$ cat src/rtl/btn_irq_pkg.sv
// btn_irq_pkg: register map constants and vector encoding shared by the button interrupt controller.
package btn_irq_pkg;
    localparam int DATA_W = 8;
    localparam int VEC_VALID_BIT = 7;
    localparam logic [1:0] ADDR_STATUS  = 2'd0;
    localparam logic [1:0] ADDR_PENDING = 2'd1;
    localparam logic [1:0] ADDR_ENABLE  = 2'd2;
    localparam logic [1:0] ADDR_VECTOR  = 2'd3;
    // Lowest-numbered active bit wins, so press bits outrank release bits.
    function automatic logic [DATA_W-1:0] vec_of(input logic [DATA_W-1:0] pe);
        vec_of = '0;
        for (int i = DATA_W - 1; i >= 0; i--)
            if (pe[i]) vec_of = DATA_W'(i) | (DATA_W'(1) << VEC_VALID_BIT);
    endfunction
endpackage

$ cat src/rtl/btn_edge_detect.sv
// btn_edge_detect: per-bit rise/fall pulses, suppressed until one level sample exists after reset.
module btn_edge_detect #(
    parameter int N = 4
) (
    input  logic         CLK,
    input  logic         RST,
    input  logic [N-1:0] level,
    output logic [N-1:0] rise,
    output logic [N-1:0] fall
);
    logic [N-1:0] prev;
    logic         armed;
    always_ff @(posedge CLK) begin
        if (RST) begin
            prev  <= '0;
            armed <= 1'b0;
        end else begin
            prev  <= level;
            armed <= 1'b1;
        end
    end
    assign rise = armed ? level & ~prev : '0;
    assign fall = armed ? ~level & prev : '0;
endmodule

$ cat src/rtl/button_irq_ctrl.sv
// button_irq_ctrl: sticky press-event pending bits, enable mask, level irq and register port.
// Define BTN_IRQ_RELEASE_EN to also latch release events in bits [N_BTN+3:4].
module button_irq_ctrl
    import btn_irq_pkg::*;
#(
    parameter int N_BTN = 4
) (
    input  logic              CLK,
    input  logic              RST,
    input  logic [N_BTN-1:0]  btn_level,
    input  logic              cs,
    input  logic              we,
    input  logic [1:0]        addr,
    input  logic [DATA_W-1:0] wdata,
    output logic [DATA_W-1:0] rdata,
    output logic              ack,
    output logic              irq
);
    localparam logic [DATA_W-1:0] BTN_MASK = DATA_W'((1 << N_BTN) - 1);
`ifdef BTN_IRQ_RELEASE_EN
    localparam logic [DATA_W-1:0] IMPL_MASK = BTN_MASK | (BTN_MASK << 4);
`else
    localparam logic [DATA_W-1:0] IMPL_MASK = BTN_MASK;
`endif
    logic [N_BTN-1:0]  rise, fall;
    logic [DATA_W-1:0] pending, enable, ev, clr, rd_mux;
    logic              acc, wr;
    btn_edge_detect #(.N(N_BTN)) u_edge (
        .CLK   (CLK),
        .RST   (RST),
        .level (btn_level),
        .rise  (rise),
        .fall  (fall)
    );
    always_comb begin
        acc    = cs & ~ack;
        wr     = acc & we;
        ev     = (DATA_W'(rise) | (DATA_W'(fall) << 4)) & IMPL_MASK;
        clr    = (wr && addr == ADDR_PENDING) ? wdata : '0;
        rd_mux = addr == ADDR_STATUS  ? DATA_W'(btn_level) :
                 addr == ADDR_PENDING ? pending :
                 addr == ADDR_ENABLE  ? enable : vec_of(pending & enable);
    end
    // Events are OR-ed in after the clear so a same-cycle set always survives.
    always_ff @(posedge CLK) begin
        if (RST) begin
            pending <= '0;
            enable  <= '0;
            irq     <= 1'b0;
            ack     <= 1'b0;
            rdata   <= '0;
        end else begin
            pending <= (pending & ~clr) | ev;
            enable  <= (wr && addr == ADDR_ENABLE) ? wdata & IMPL_MASK : enable;
            irq     <= |(pending & enable);
            ack     <= acc;
            rdata   <= (acc && !we) ? rd_mux : '0;
        end
    end
endmodule

$ cat config.mk
export PLATFORM = ihp-sg13g2
export DESIGN_NAME = button_irq_ctrl
export DESIGN_NICKNAME = d
export VERILOG_FILES = /design/src/rtl/btn_irq_pkg.sv /design/src/rtl/btn_edge_detect.sv /design/src/rtl/button_irq_ctrl.sv
export SDC_FILE = /design/constraint.sdc
export NUM_CORES = 1
export LEC_CHECK = 0
export ABC_AREA = 1
export BUFFER_PORTS_ARGS = -buffer_cell sg13g2_buf_4
export CAP_MARGIN = 30
export CELL_PAD_IN_SITES_DETAIL_PLACEMENT = 1
export CELL_PAD_IN_SITES_GLOBAL_PLACEMENT = 2
export CORE_ASPECT_RATIO = 0.8
export CORE_MARGIN = 35
export CORE_UTILIZATION = 32
export CTS_BUF_LIST = sg13g2_buf_4 sg13g2_buf_8
export DETAILED_ROUTE_END_ITERATION = 7
export PLACE_DENSITY_LB_ADDON = 0.1
export SLEW_MARGIN = 40
export SYNTH_ARGS = -nofsm -noshare
export SYNTH_HDL_FRONTEND = slang
export SYNTH_SLANG_ARGS = --single-unit
$ cat constraint.sdc
create_clock -name CLK -period 0.8 [get_ports CLK]
set_input_delay 0.16 -clock CLK [delete_from_list [all_inputs] [get_ports CLK]]
set_output_delay 0.16 -clock CLK [all_outputs]
set_load 0.05 [all_outputs]
==> flow_summary.json, run 1 <==
{
  "power_leakage_nw": 194,
  "cp_max_fo": 5,
  "grt_pass1_wl_mm": 7.14,
  "portBuffers": 27,
  "route.layer.metal2.wl_mm": 2.55,
  "gp_congestion": 0.488,
  "vias": 968,
  "drive_gt1_share_pct": 30.9,
  "required_ps": 890,
  "power.density_nw_per_um2": 857,
  "start_util_pct": 34.7,
  "route.detailed.drc": 0,
  "fin_ws_ps": 1.04,
  "grt_max_degree": 9,
  "synthCells": 129,
  "cp-start-kind": "flip-flop",
  "syn2layout_area_growth_pct": 40.7,
  "skew_ps": 1.84,
  "hold_path_class": "input pin to flip-flop",
  "rsz0062_at_grt": "true",
  "top_layer": "Metal3",
  "status": "finished, final reports clean",
  "cap_violations": 0,
  "cp_data_arrival_time_ps": 890,
  "wl_metal4_um": 0,
  "utilization_pct": 48.9,
  "drv_slew": 0,
  "n_antenna_cell": 0,
  "grt_usage_pct": 2.86,
  "die_w_um": 162,
  "nWellTaps": 0,
  "cts.sinks": 27,
  "period_share_pct": 99.9,
  "synth.cell_area_um2": 2170,
  "h-tree-depth": 2,
  "total_power_mw": 2.61,
  "hold_path_end": "pending[4]",
  "cpMaxStageDelayCell": "dfrbpq_2",
  "seq_area_frac_synth_pct": 61.1,
  "min_path_cells": 2,
  "clockBufferDepth": 2,
  "holdCritStartpoint": "wdata[4]",
  "tns_ps": 0,
  "postCtsHoldBufs": 0,
  "ioPinCount": 28,
  "tightest_slew_ps": 181,
  "ctsRootBufferMaster": "buf_4",
  "final_nets": 221,
  "num_rows": 18,
  "ys_warn_count": 1,
  "ys_types": 20,
  "fmax_ghz": 1.25,
  "final_common_cell": "buf_4",
  "crit_chain": "inv_2 > nand3_1 > buf_4 > nor2b_2 > nand2_1 > nand2_2 > a21oi_2",
  "postRouteAntennaNets": 0,
  "reg2reg_from": "ack",
  "cts_tree": "built",
  "critPathKind": "flip-flop to flip-flop",
  "wire_per_inst_um": 23.3,
  "grt-ovfl-total": 0,
  "clock_latency_ps": 200,
  "dr_wl_metal3_mm": 2.21,
  "antenna_found_initial": 0,
  "cts_made_buffers": 5,
  "die_h_um": 144,
  "synth_seq_cells": 27,
  "dpl_worst_slack_ps": -111,
  "firstDrtPassIters": 4,
  "r2r_slack_ps": 1,
  "vias_per_cell": 4.75,
  "dpl.hpwl_mm": 3.99,
  "maxSlewHeadroom_pct": 92.8,
  "grt_pass1_vias": 1101,
  "cts.clk_slew.worst_paths_ps": 50,
  "peakVddDrop_mv": 7.66,
  "final_cell_mix": "buf_4 (33), tiehi (27), dfrbpq_1 (26)",
  "drv_fanout": 0,
  "fin_crit_ps": 799,
  "nFillCells": 446,
  "hold_slack_ps": 103,
  "slowest_delay_ps": 200,
  "rr_worst_depth": 7,
  "setup_viol_count_final": 0,
  "syn_avg_cell_area_um2": 16.8,
  "finalWirelength_mm": 4.76,
  "drt_iter0_drc": 37,
  "core_area_um2": 6240,
  "endpoint_kind": "flip-flop",
  "final-hold-violation-count": 0,
  "r2r-end": "pending[3]",
  "dieArea_um2": 23300
}
[flip-flops by register name, indices dropped and copies added, names as in the netlist]
name / flops
pending: 8
rdata: 8
enable: 4
u_edge.prev: 4
ack: 1
irq: 1
u_edge.armed: 1
[final cells by class]
cell class / instances / area, um2 / area share, %
Sequential cell: 27 / 1320 / 43.5
Multi-Input combinational cell: 82 / 798 / 26.2
Timing Repair Buffer: 42 / 532 / 17.4
Tie cell: 27 / 196 / 6.43
Inverter: 18 / 109 / 3.57
Clock buffer: 5 / 72.6 / 2.38
Clock inverter: 3 / 16.3 / 0.536
[synthesized netlist by cell type, drive strengths merged]
cell	instances	area, um2
nor2b	3	30.8
nor3	12	116
nand3b	5	63.5
nand2	23	167
nand2b	1	14.5
a22oi	2	21.7
tiehi	1	7.26
a21oi	12	114
buf	1	9.07
nand3	4	36.3
dfrbpq	27	1320
inv	18	105
o21ai	3	27.2
nor2	17	131
[worst max-delay path, delay by kind of cell (launching register included)]
family	cells	cell delay (ps)
and+or+nand+nor	4	320
DFF	1	200
buffers and inverters	2	120
AOI/OAI and AO/OA	1	40
[worst max path at each step]
stage                     start    endpoint  slack (ps)  cells after the start
final                       ack  pending[3]           1                      7
after global routing        ack   enable[3]         -50                      7
after CTS                   ack  pending[6]         -40                      5
after detailed placement     cs   enable[3]        -110                      6
after global placement       cs   enable[3]         -70                      6
after floorplan             ack  pending[3]          -4                      6
[timing repair]
item,CTS,global route
gates resized for setup,7,13
pin swaps,5,2
setup buffers,3,3
setup endpoints to repair,12,15
[metal layers]
metal | up-vias | track usage (%)
Metal5 | - | 0
Metal4 | 0 | 0
Metal3 | 0 | 4.96
Metal2 | 414 | 6.66
Metal1 | 554 | -
[stage by stage]
stage | cell area [um2] | std cells
6_report | 3050 | 204
5_1_grt | 3050 | 204
4_1_cts | 2940 | 201
3_5_place_dp | 2810 | 190
3_3_place_gp | 2810 | 190
2_1_floorplan | 2360 | 155
[report_power, final]
group          switching (mW)  internal (mW)
clock                   0.291          0.243
combinational           0.107         0.0936
sequential             0.0168           1.86
[kinds of logic (layout without fill, tap and decap cells)]
group           count (synthesis)  after routing  share of synthesized area [%]
simple gates                   65             65                           25.8
flops                          27             27                           61.1
buf+inv                        19             68                           5.28
compound gates                 17             17                           7.53
other cells                     1             27                          0.335
No activity file was read; power rests on OpenSTA's default activity.
==> run 2: changes to the inputs <==
Settings changed: ABC_AREA 1 to not set, CORE_UTILIZATION 32 to 34.
==> run 2 against run 1 <==
- sequential power about the same
- first-iteration DRC count down 11%
- critical endpoint is now enable[2]
- the flow now finishes with violations (negative setup slack)
- final cell count down 6.4%
- highest routed layer is now Metal4
- core utilization up 4.8 points
- combinational power up 3%
- via count down 5.0%
- clock skew up 3.8 ps
- clock-buffer cell count unchanged
==> flow_summary.json, run 2 <==
{
  "gp_congestion": 0.484,
  "peakVddDrop_mv": 6.40,
  "final_cell_mix": "buf_4 (32), tiehi (27), dfrbpq_1 (26)",
  "grt-ovfl-total": 0,
  "h-tree-depth": 2,
  "num_rows": 17,
  "cp_data_arrival_time_ps": 1020,
  "cap_violations": 0,
  "period_share_pct": 116,
  "drv_slew": 0,
  "grt_usage_pct": 2.92,
  "cts_made_buffers": 5,
  "required_ps": 890,
  "power_leakage_nw": 162,
  "critPathKind": "flip-flop to flip-flop",
  "cts.sinks": 27,
  "portBuffers": 27,
  "dpl_worst_slack_ps": -185,
  "hold_path_end": "pending[6]",
  "synth_most_common_cell": "dfrbpq_1",
  "vias_per_cell": 4.82,
  "fin_crit_ps": 927,
  "start_util_pct": 37.5,
  "ys_types": 20,
  "synthCells": 105,
  "r2r-end": "enable[2]",
  "skew_ps": 5.66,
  "synth_flop_cell": "dfrbpq_1",
  "crit_chain": "nand3b_1 > nor3_2 > mux2_1 > and2_1",
  "antenna_found_initial": 0,
  "fin_ws_ps": -127,
  "core_area_um2": 5640,
  "holdCritStartpoint": "wdata[6]",
  "route.detailed.drc": 0,
  "yosys.area.top_type": "dfrbpq_1",
  "min_path_cells": 2,
  "endpoint_kind": "flip-flop",
  "rsz0062_at_grt": "true",
  "grt_max_degree": 9,
  "grt_pass1_wl_mm": 7.11,
  "largestRegisters": "pending: 8 flops, rdata: 8 flops",
  "maxSlewHeadroom_pct": 91.6,
  "fmax_ghz": 1.08,
  "cp-start-kind": "flip-flop",
  "dieArea_um2": 22300,
  "seq_power_share_pct": 71.4,
  "wire_per_inst_um": 24.2,
  "dpl.hpwl_mm": 3.94,
  "final_common_cell": "buf_4",
  "cpMaxStageDelayCell": "mux2_1",
  "syn_avg_cell_area_um2": 20.2,
  "total_power_mw": 2.61,
  "cts_tree": "built",
  "power_frac_comb_pct": 7.9,
  "drv_fanout": 0,
  "r2r_slack_ps": -130,
  "synth_seq_cells": 27,
  "postRouteAntennaNets": 0,
  "final_area_um2": 3030,
  "finalWirelength_mm": 4.61,
  "synthTopCellsByArea": "dfrbpq_1 (62%), mux2_1 (6.0%), a21oi_1 (5.1%)",
  "ioPinCount": 28,
  "status": "finished with violations",
  "power.density_nw_per_um2": 863,
  "clockBufferDepth": 2,
  "hold_path_class": "input pin to flip-flop",
  "clock_latency_ps": 200,
  "vias": 920,
  "nWellTaps": 0,
  "grt_pass1_vias": 1056,
  "p_int_mw": 2.21,
  "final_nets": 208,
  "ctsRootBufferMaster": "buf_4",
  "synth_top_area_share_pct": 62.4,
  "drive_gt1_share_pct": 24.6,
  "firstDrtPassIters": 4,
  "ys_warn_count": 1,
  "tightest_slew_ps": 210,
  "cp_max_fo": 4,
  "die_h_um": 141,
  "pwr-share-clk_pct": 20.6,
  "reg2reg_from": "ack",
  "die_w_um": 158,
  "cts.clk_slew.worst_paths_ps": 50,
  "power_switching_mw": 0.404,
  "final-hold-violation-count": 0,
  "slowest_delay_ps": 210,
  "synth.cell_area_um2": 2120,
  "violations": "negative setup slack",
  "power_switching_share_pct": 15.5,
  "n_antenna_cell": 0,
  "placedInstanceArea_um2": 2850,
  "drt_iter0_drc": 33,
  "syn2layout_area_growth_pct": 42.8,
  "rr_worst_depth": 4,
  "seq_area_frac_synth_pct": 62.4,
  "setup_viol_count_final": 17,
  "synth_commonest_cells": "dfrbpq_1 (27), a21oi_1 (12), and2_1 (9), inv_1 (7), mux2_1 (7)"
}
## run 2: changes by cell type after synthesis, moves of 4 or more
cell and change:
and2_1 +9, nor2_1 -9, inv_1 -9, nor2b_1 +4, nor3_1 -10, mux2_1 +7, a22oi_1 +4, nand3_1 -4
nand2_1 -18
## run 2: logic make-up after synthesis
kind of cell | synth area share (%)
buffers and inverters | 2.48
AO/OA/AOI/OAI | 9.92
flip-flops | 62.4
AND/OR/NAND/NOR | 17.0
other | 0.343
multiplexers | 7.79
## run 2: power by group through the flow
stage                     clock network, mW  registers (mW)  logic, mW
after floorplan                           0            1.90     0.0799
final                                 0.539            1.86      0.207
after global routing                  0.592            1.86      0.230
after global placement                    0            1.89      0.190
after detailed placement                  0            1.89      0.193
after CTS                             0.554            1.86      0.202
## run 2: per-layer routing
layer / routed length, um / up-vias / GRT usage (%)
Metal2: 2610 / 388 / 7.08
Metal5: 0 / - / 0
Metal4: 10 / 0 / 0
Metal3: 1990 / 4 / 4.82
Metal1: - / 528 / -
## run 2: how the worst max path moves through the flow
stage	startpoint	endpoint	depth (start not counted)
6_report	ack	enable[2]	4
5_1_grt	ack	pending[3]	5
4_1_cts	ack	enable[2]	4
3_5_place_dp	we	enable[2]	5
3_3_place_gp	we	enable[0]	5
2_1_floorplan	ack	enable[1]	4
## run 2: area by class of cell
class                      instances  area [um2]
fill                             379        2620
sequential                        27        1320
multi-input combinational         68         769
timing repair buffer              54         610
tie                               27         196
clock buffer                       5        72.6
inverter                           7        38.1
clock inverter                     3        16.3
## run 2: critical path, delay by kind of cell (launching register included)
family           cells  cell delay, ps
muxes                1             210
and+or+nand+nor      3             420
DFF                  1             190
## run 2: stage by stage
stage | hold WS, ps | TNS, ps | util, % | instances
2_1_floorplan | 231 | -912 | - | 131
3_3_place_gp | 260 | -1310 | 50.6 | 178
3_5_place_dp | 266 | -1670 | 50.6 | 178
4_1_cts | 96.8 | -1590 | 53.0 | 190
5_1_grt | 92.0 | -2300 | 53.6 | 191
6_report | 98.4 | -1380 | 53.6 | 191
## run 2: what timing repair did
action,in CTS,in global routing
setup endpoints to repair,18,17
pin swaps,3,3
setup buffers,4,1
hold buffers,0,0
resized for setup,5,5
==> run 3: changes to the inputs <==
Settings changed: PLACE_DENSITY set to 0.88, PLACE_DENSITY_LB_ADDON 0.1 to not set.
==> run 3 against run 2 <==
- critical path type unchanged
- the flow still finishes with violations (negative setup slack)
- largest power group unchanged
- clock skew is 2.0 ps higher
- cell area is 0.96% higher
- sequential power hardly changed
==> flow_summary.json, run 3 (synthesis results as in run 2) <==
{
  "portBuffers": 27,
  "min_path_cells": 2,
  "grt_pass1_wl_mm": 7.37,
  "holdCritStartpoint": "wdata[4]",
  "gp_congestion": 0.489,
  "firstDrtPassIters": 2,
  "pwr-share-clk_pct": 20.6,
  "postRouteAntennaNets": 0,
  "drv_fanout": 0,
  "final_nets": 207,
  "power_frac_comb_pct": 8.2,
  "fin_cells": 190,
  "ctsRootBufferMaster": "buf_4",
  "power.density_nw_per_um2": 859,
  "r2r-end": "enable[0]",
  "hold_path_class": "input pin to flip-flop",
  "grt_usage_pct": 3.05,
  "vias_per_cell": 4.76,
  "required_ps": 890,
  "rsz0062_at_grt": "true",
  "hold_path_end": "pending[4]",
  "largestRegisters": "pending: 8 flops, rdata: 8 flops",
  "clock_latency_ps": 200,
  "utilization_pct": 54.1,
  "ioPinCount": 28,
  "n_antenna_cell": 0,
  "cp-start-kind": "flip-flop",
  "antenna_found_initial": 0,
  "reg2reg_from": "ack",
  "maxSlewHeadroom_pct": 92.5,
  "grt-ovfl-total": 0,
  "p_int_mw": 2.21,
  "power_switching_share_pct": 15.8,
  "tightest_slew_ps": 189,
  "endpoint_kind": "flip-flop",
  "fin_ws_ps": -136,
  "fin_crit_ps": 936,
  "drv_slew": 0,
  "final_common_cell": "buf_4",
  "core_area_um2": 5640,
  "grt_max_degree": 9,
  "fmax_ghz": 1.07,
  "die_w_um": 158,
  "h-tree-depth": 2,
  "nWellTaps": 0,
  "cts_tree": "built",
  "dieArea_um2": 22300,
  "power_switching_mw": 0.415,
  "cap_violations": 0,
  "die_h_um": 141,
  "start_util_pct": 37.5,
  "num_rows": 17,
  "power_leakage_nw": 162,
  "total_power_mw": 2.63,
  "violations": "negative setup slack",
  "vias": 905,
  "period_share_pct": 117,
  "grt_pass1_vias": 1080,
  "final_cell_mix": "buf_4 (31), tiehi (27), dfrbpq_1 (24)",
  "cts.sinks": 27,
  "drt_iter0_drc": 32,
  "cts_made_buffers": 5,
  "cts.clk_slew.worst_paths_ps": 50,
  "r2r_slack_ps": -140,
  "rr_worst_depth": 5,
  "tns_ps": -1800,
  "finalWirelength_mm": 5.03,
  "dpl_worst_slack_ps": -187,
  "postCtsHoldBufs": 0,
  "syn2layout_area_growth_pct": 44.2,
  "status": "finished with violations",
  "wire_per_inst_um": 26.5,
  "skew_ps": 7.70,
  "peakVddDrop_mv": 6.48,
  "dp.cells": 176,
  "route.detailed.drc": 0,
  "nFillCells": 378,
  "dpl.hpwl_mm": 4.08,
  "drive_gt1_share_pct": 25.8,
  "cp_data_arrival_time_ps": 1030,
  "final-hold-violation-count": 0,
  "clockBufferDepth": 2,
  "setup_viol_count_final": 21,
  "critPathKind": "flip-flop to flip-flop",
  "cp_max_fo": 4,
  "seq_power_share_pct": 71.2
}
-- run 3: cell count changes in the layout (fill, tap and decap cells not counted), sizes merged --
cell  previous run  this run
buf             59        58
-- run 3: critical path, stage by stage, from the launching register on --
cell and delay (ps):
dfrbpq_2 190, nand3b_1 140, nor3_2 140, buf_8 110, mux2_1 150, and2_1 90
-- run 3: worst max-delay path by stage --
stage,cells after the start,slack (ps),from,endpoint
finish,5,-140,ack,enable[0]
global route,5,-170,ack,pending[3]
CTS,4,-130,ack,enable[0]
detailed placement,5,-190,cs,enable[0]
global placement,5,-150,we,enable[0]
floorplan,4,-160,ack,enable[1]
-- run 3: cell type report --
class	instances	area, um2	area share [%]
Clock buffer	5	72.6	2.38
Clock inverter	3	16.3	0.534
Inverter	7	38.1	1.25
Multi-Input combinational cell	68	780	25.5
Sequential cell	27	1330	43.5
Tie cell	27	196	6.41
Timing Repair Buffer	53	624	20.4
-- run 3: what timing repair did --
item	4_1_cts	5_1_grt
endpoints found under the setup margin	19	22
gates resized for setup	5	8
setup buffers	5	2
pin swaps	3	9
-- run 3: metrics by stage --
stage,hold WS (ps),instance area (um2)
CTS,95.5,2990
floorplan,231,2320
detailed placement,264,2840
finish,101,3060
global placement,259,2840
global route,86.7,3060
-- run 3: metal layers --
layer	track usage, %	up-vias	routed length, um
Metal1	-	524	-
Metal5	0	-	0
Metal3	4.85	0	2050
Metal2	7.61	381	2980
Metal4	0	0	0
-- run 3: power groups by stage --
stage	Clock [mW]	Sequential, mW	Combinational, mW
detailed placement	0	1.89	0.190
floorplan	0	1.90	0.0799
finish	0.542	1.87	0.215
global route	0.594	1.87	0.234
global placement	0	1.89	0.186
CTS	0.559	1.87	0.203
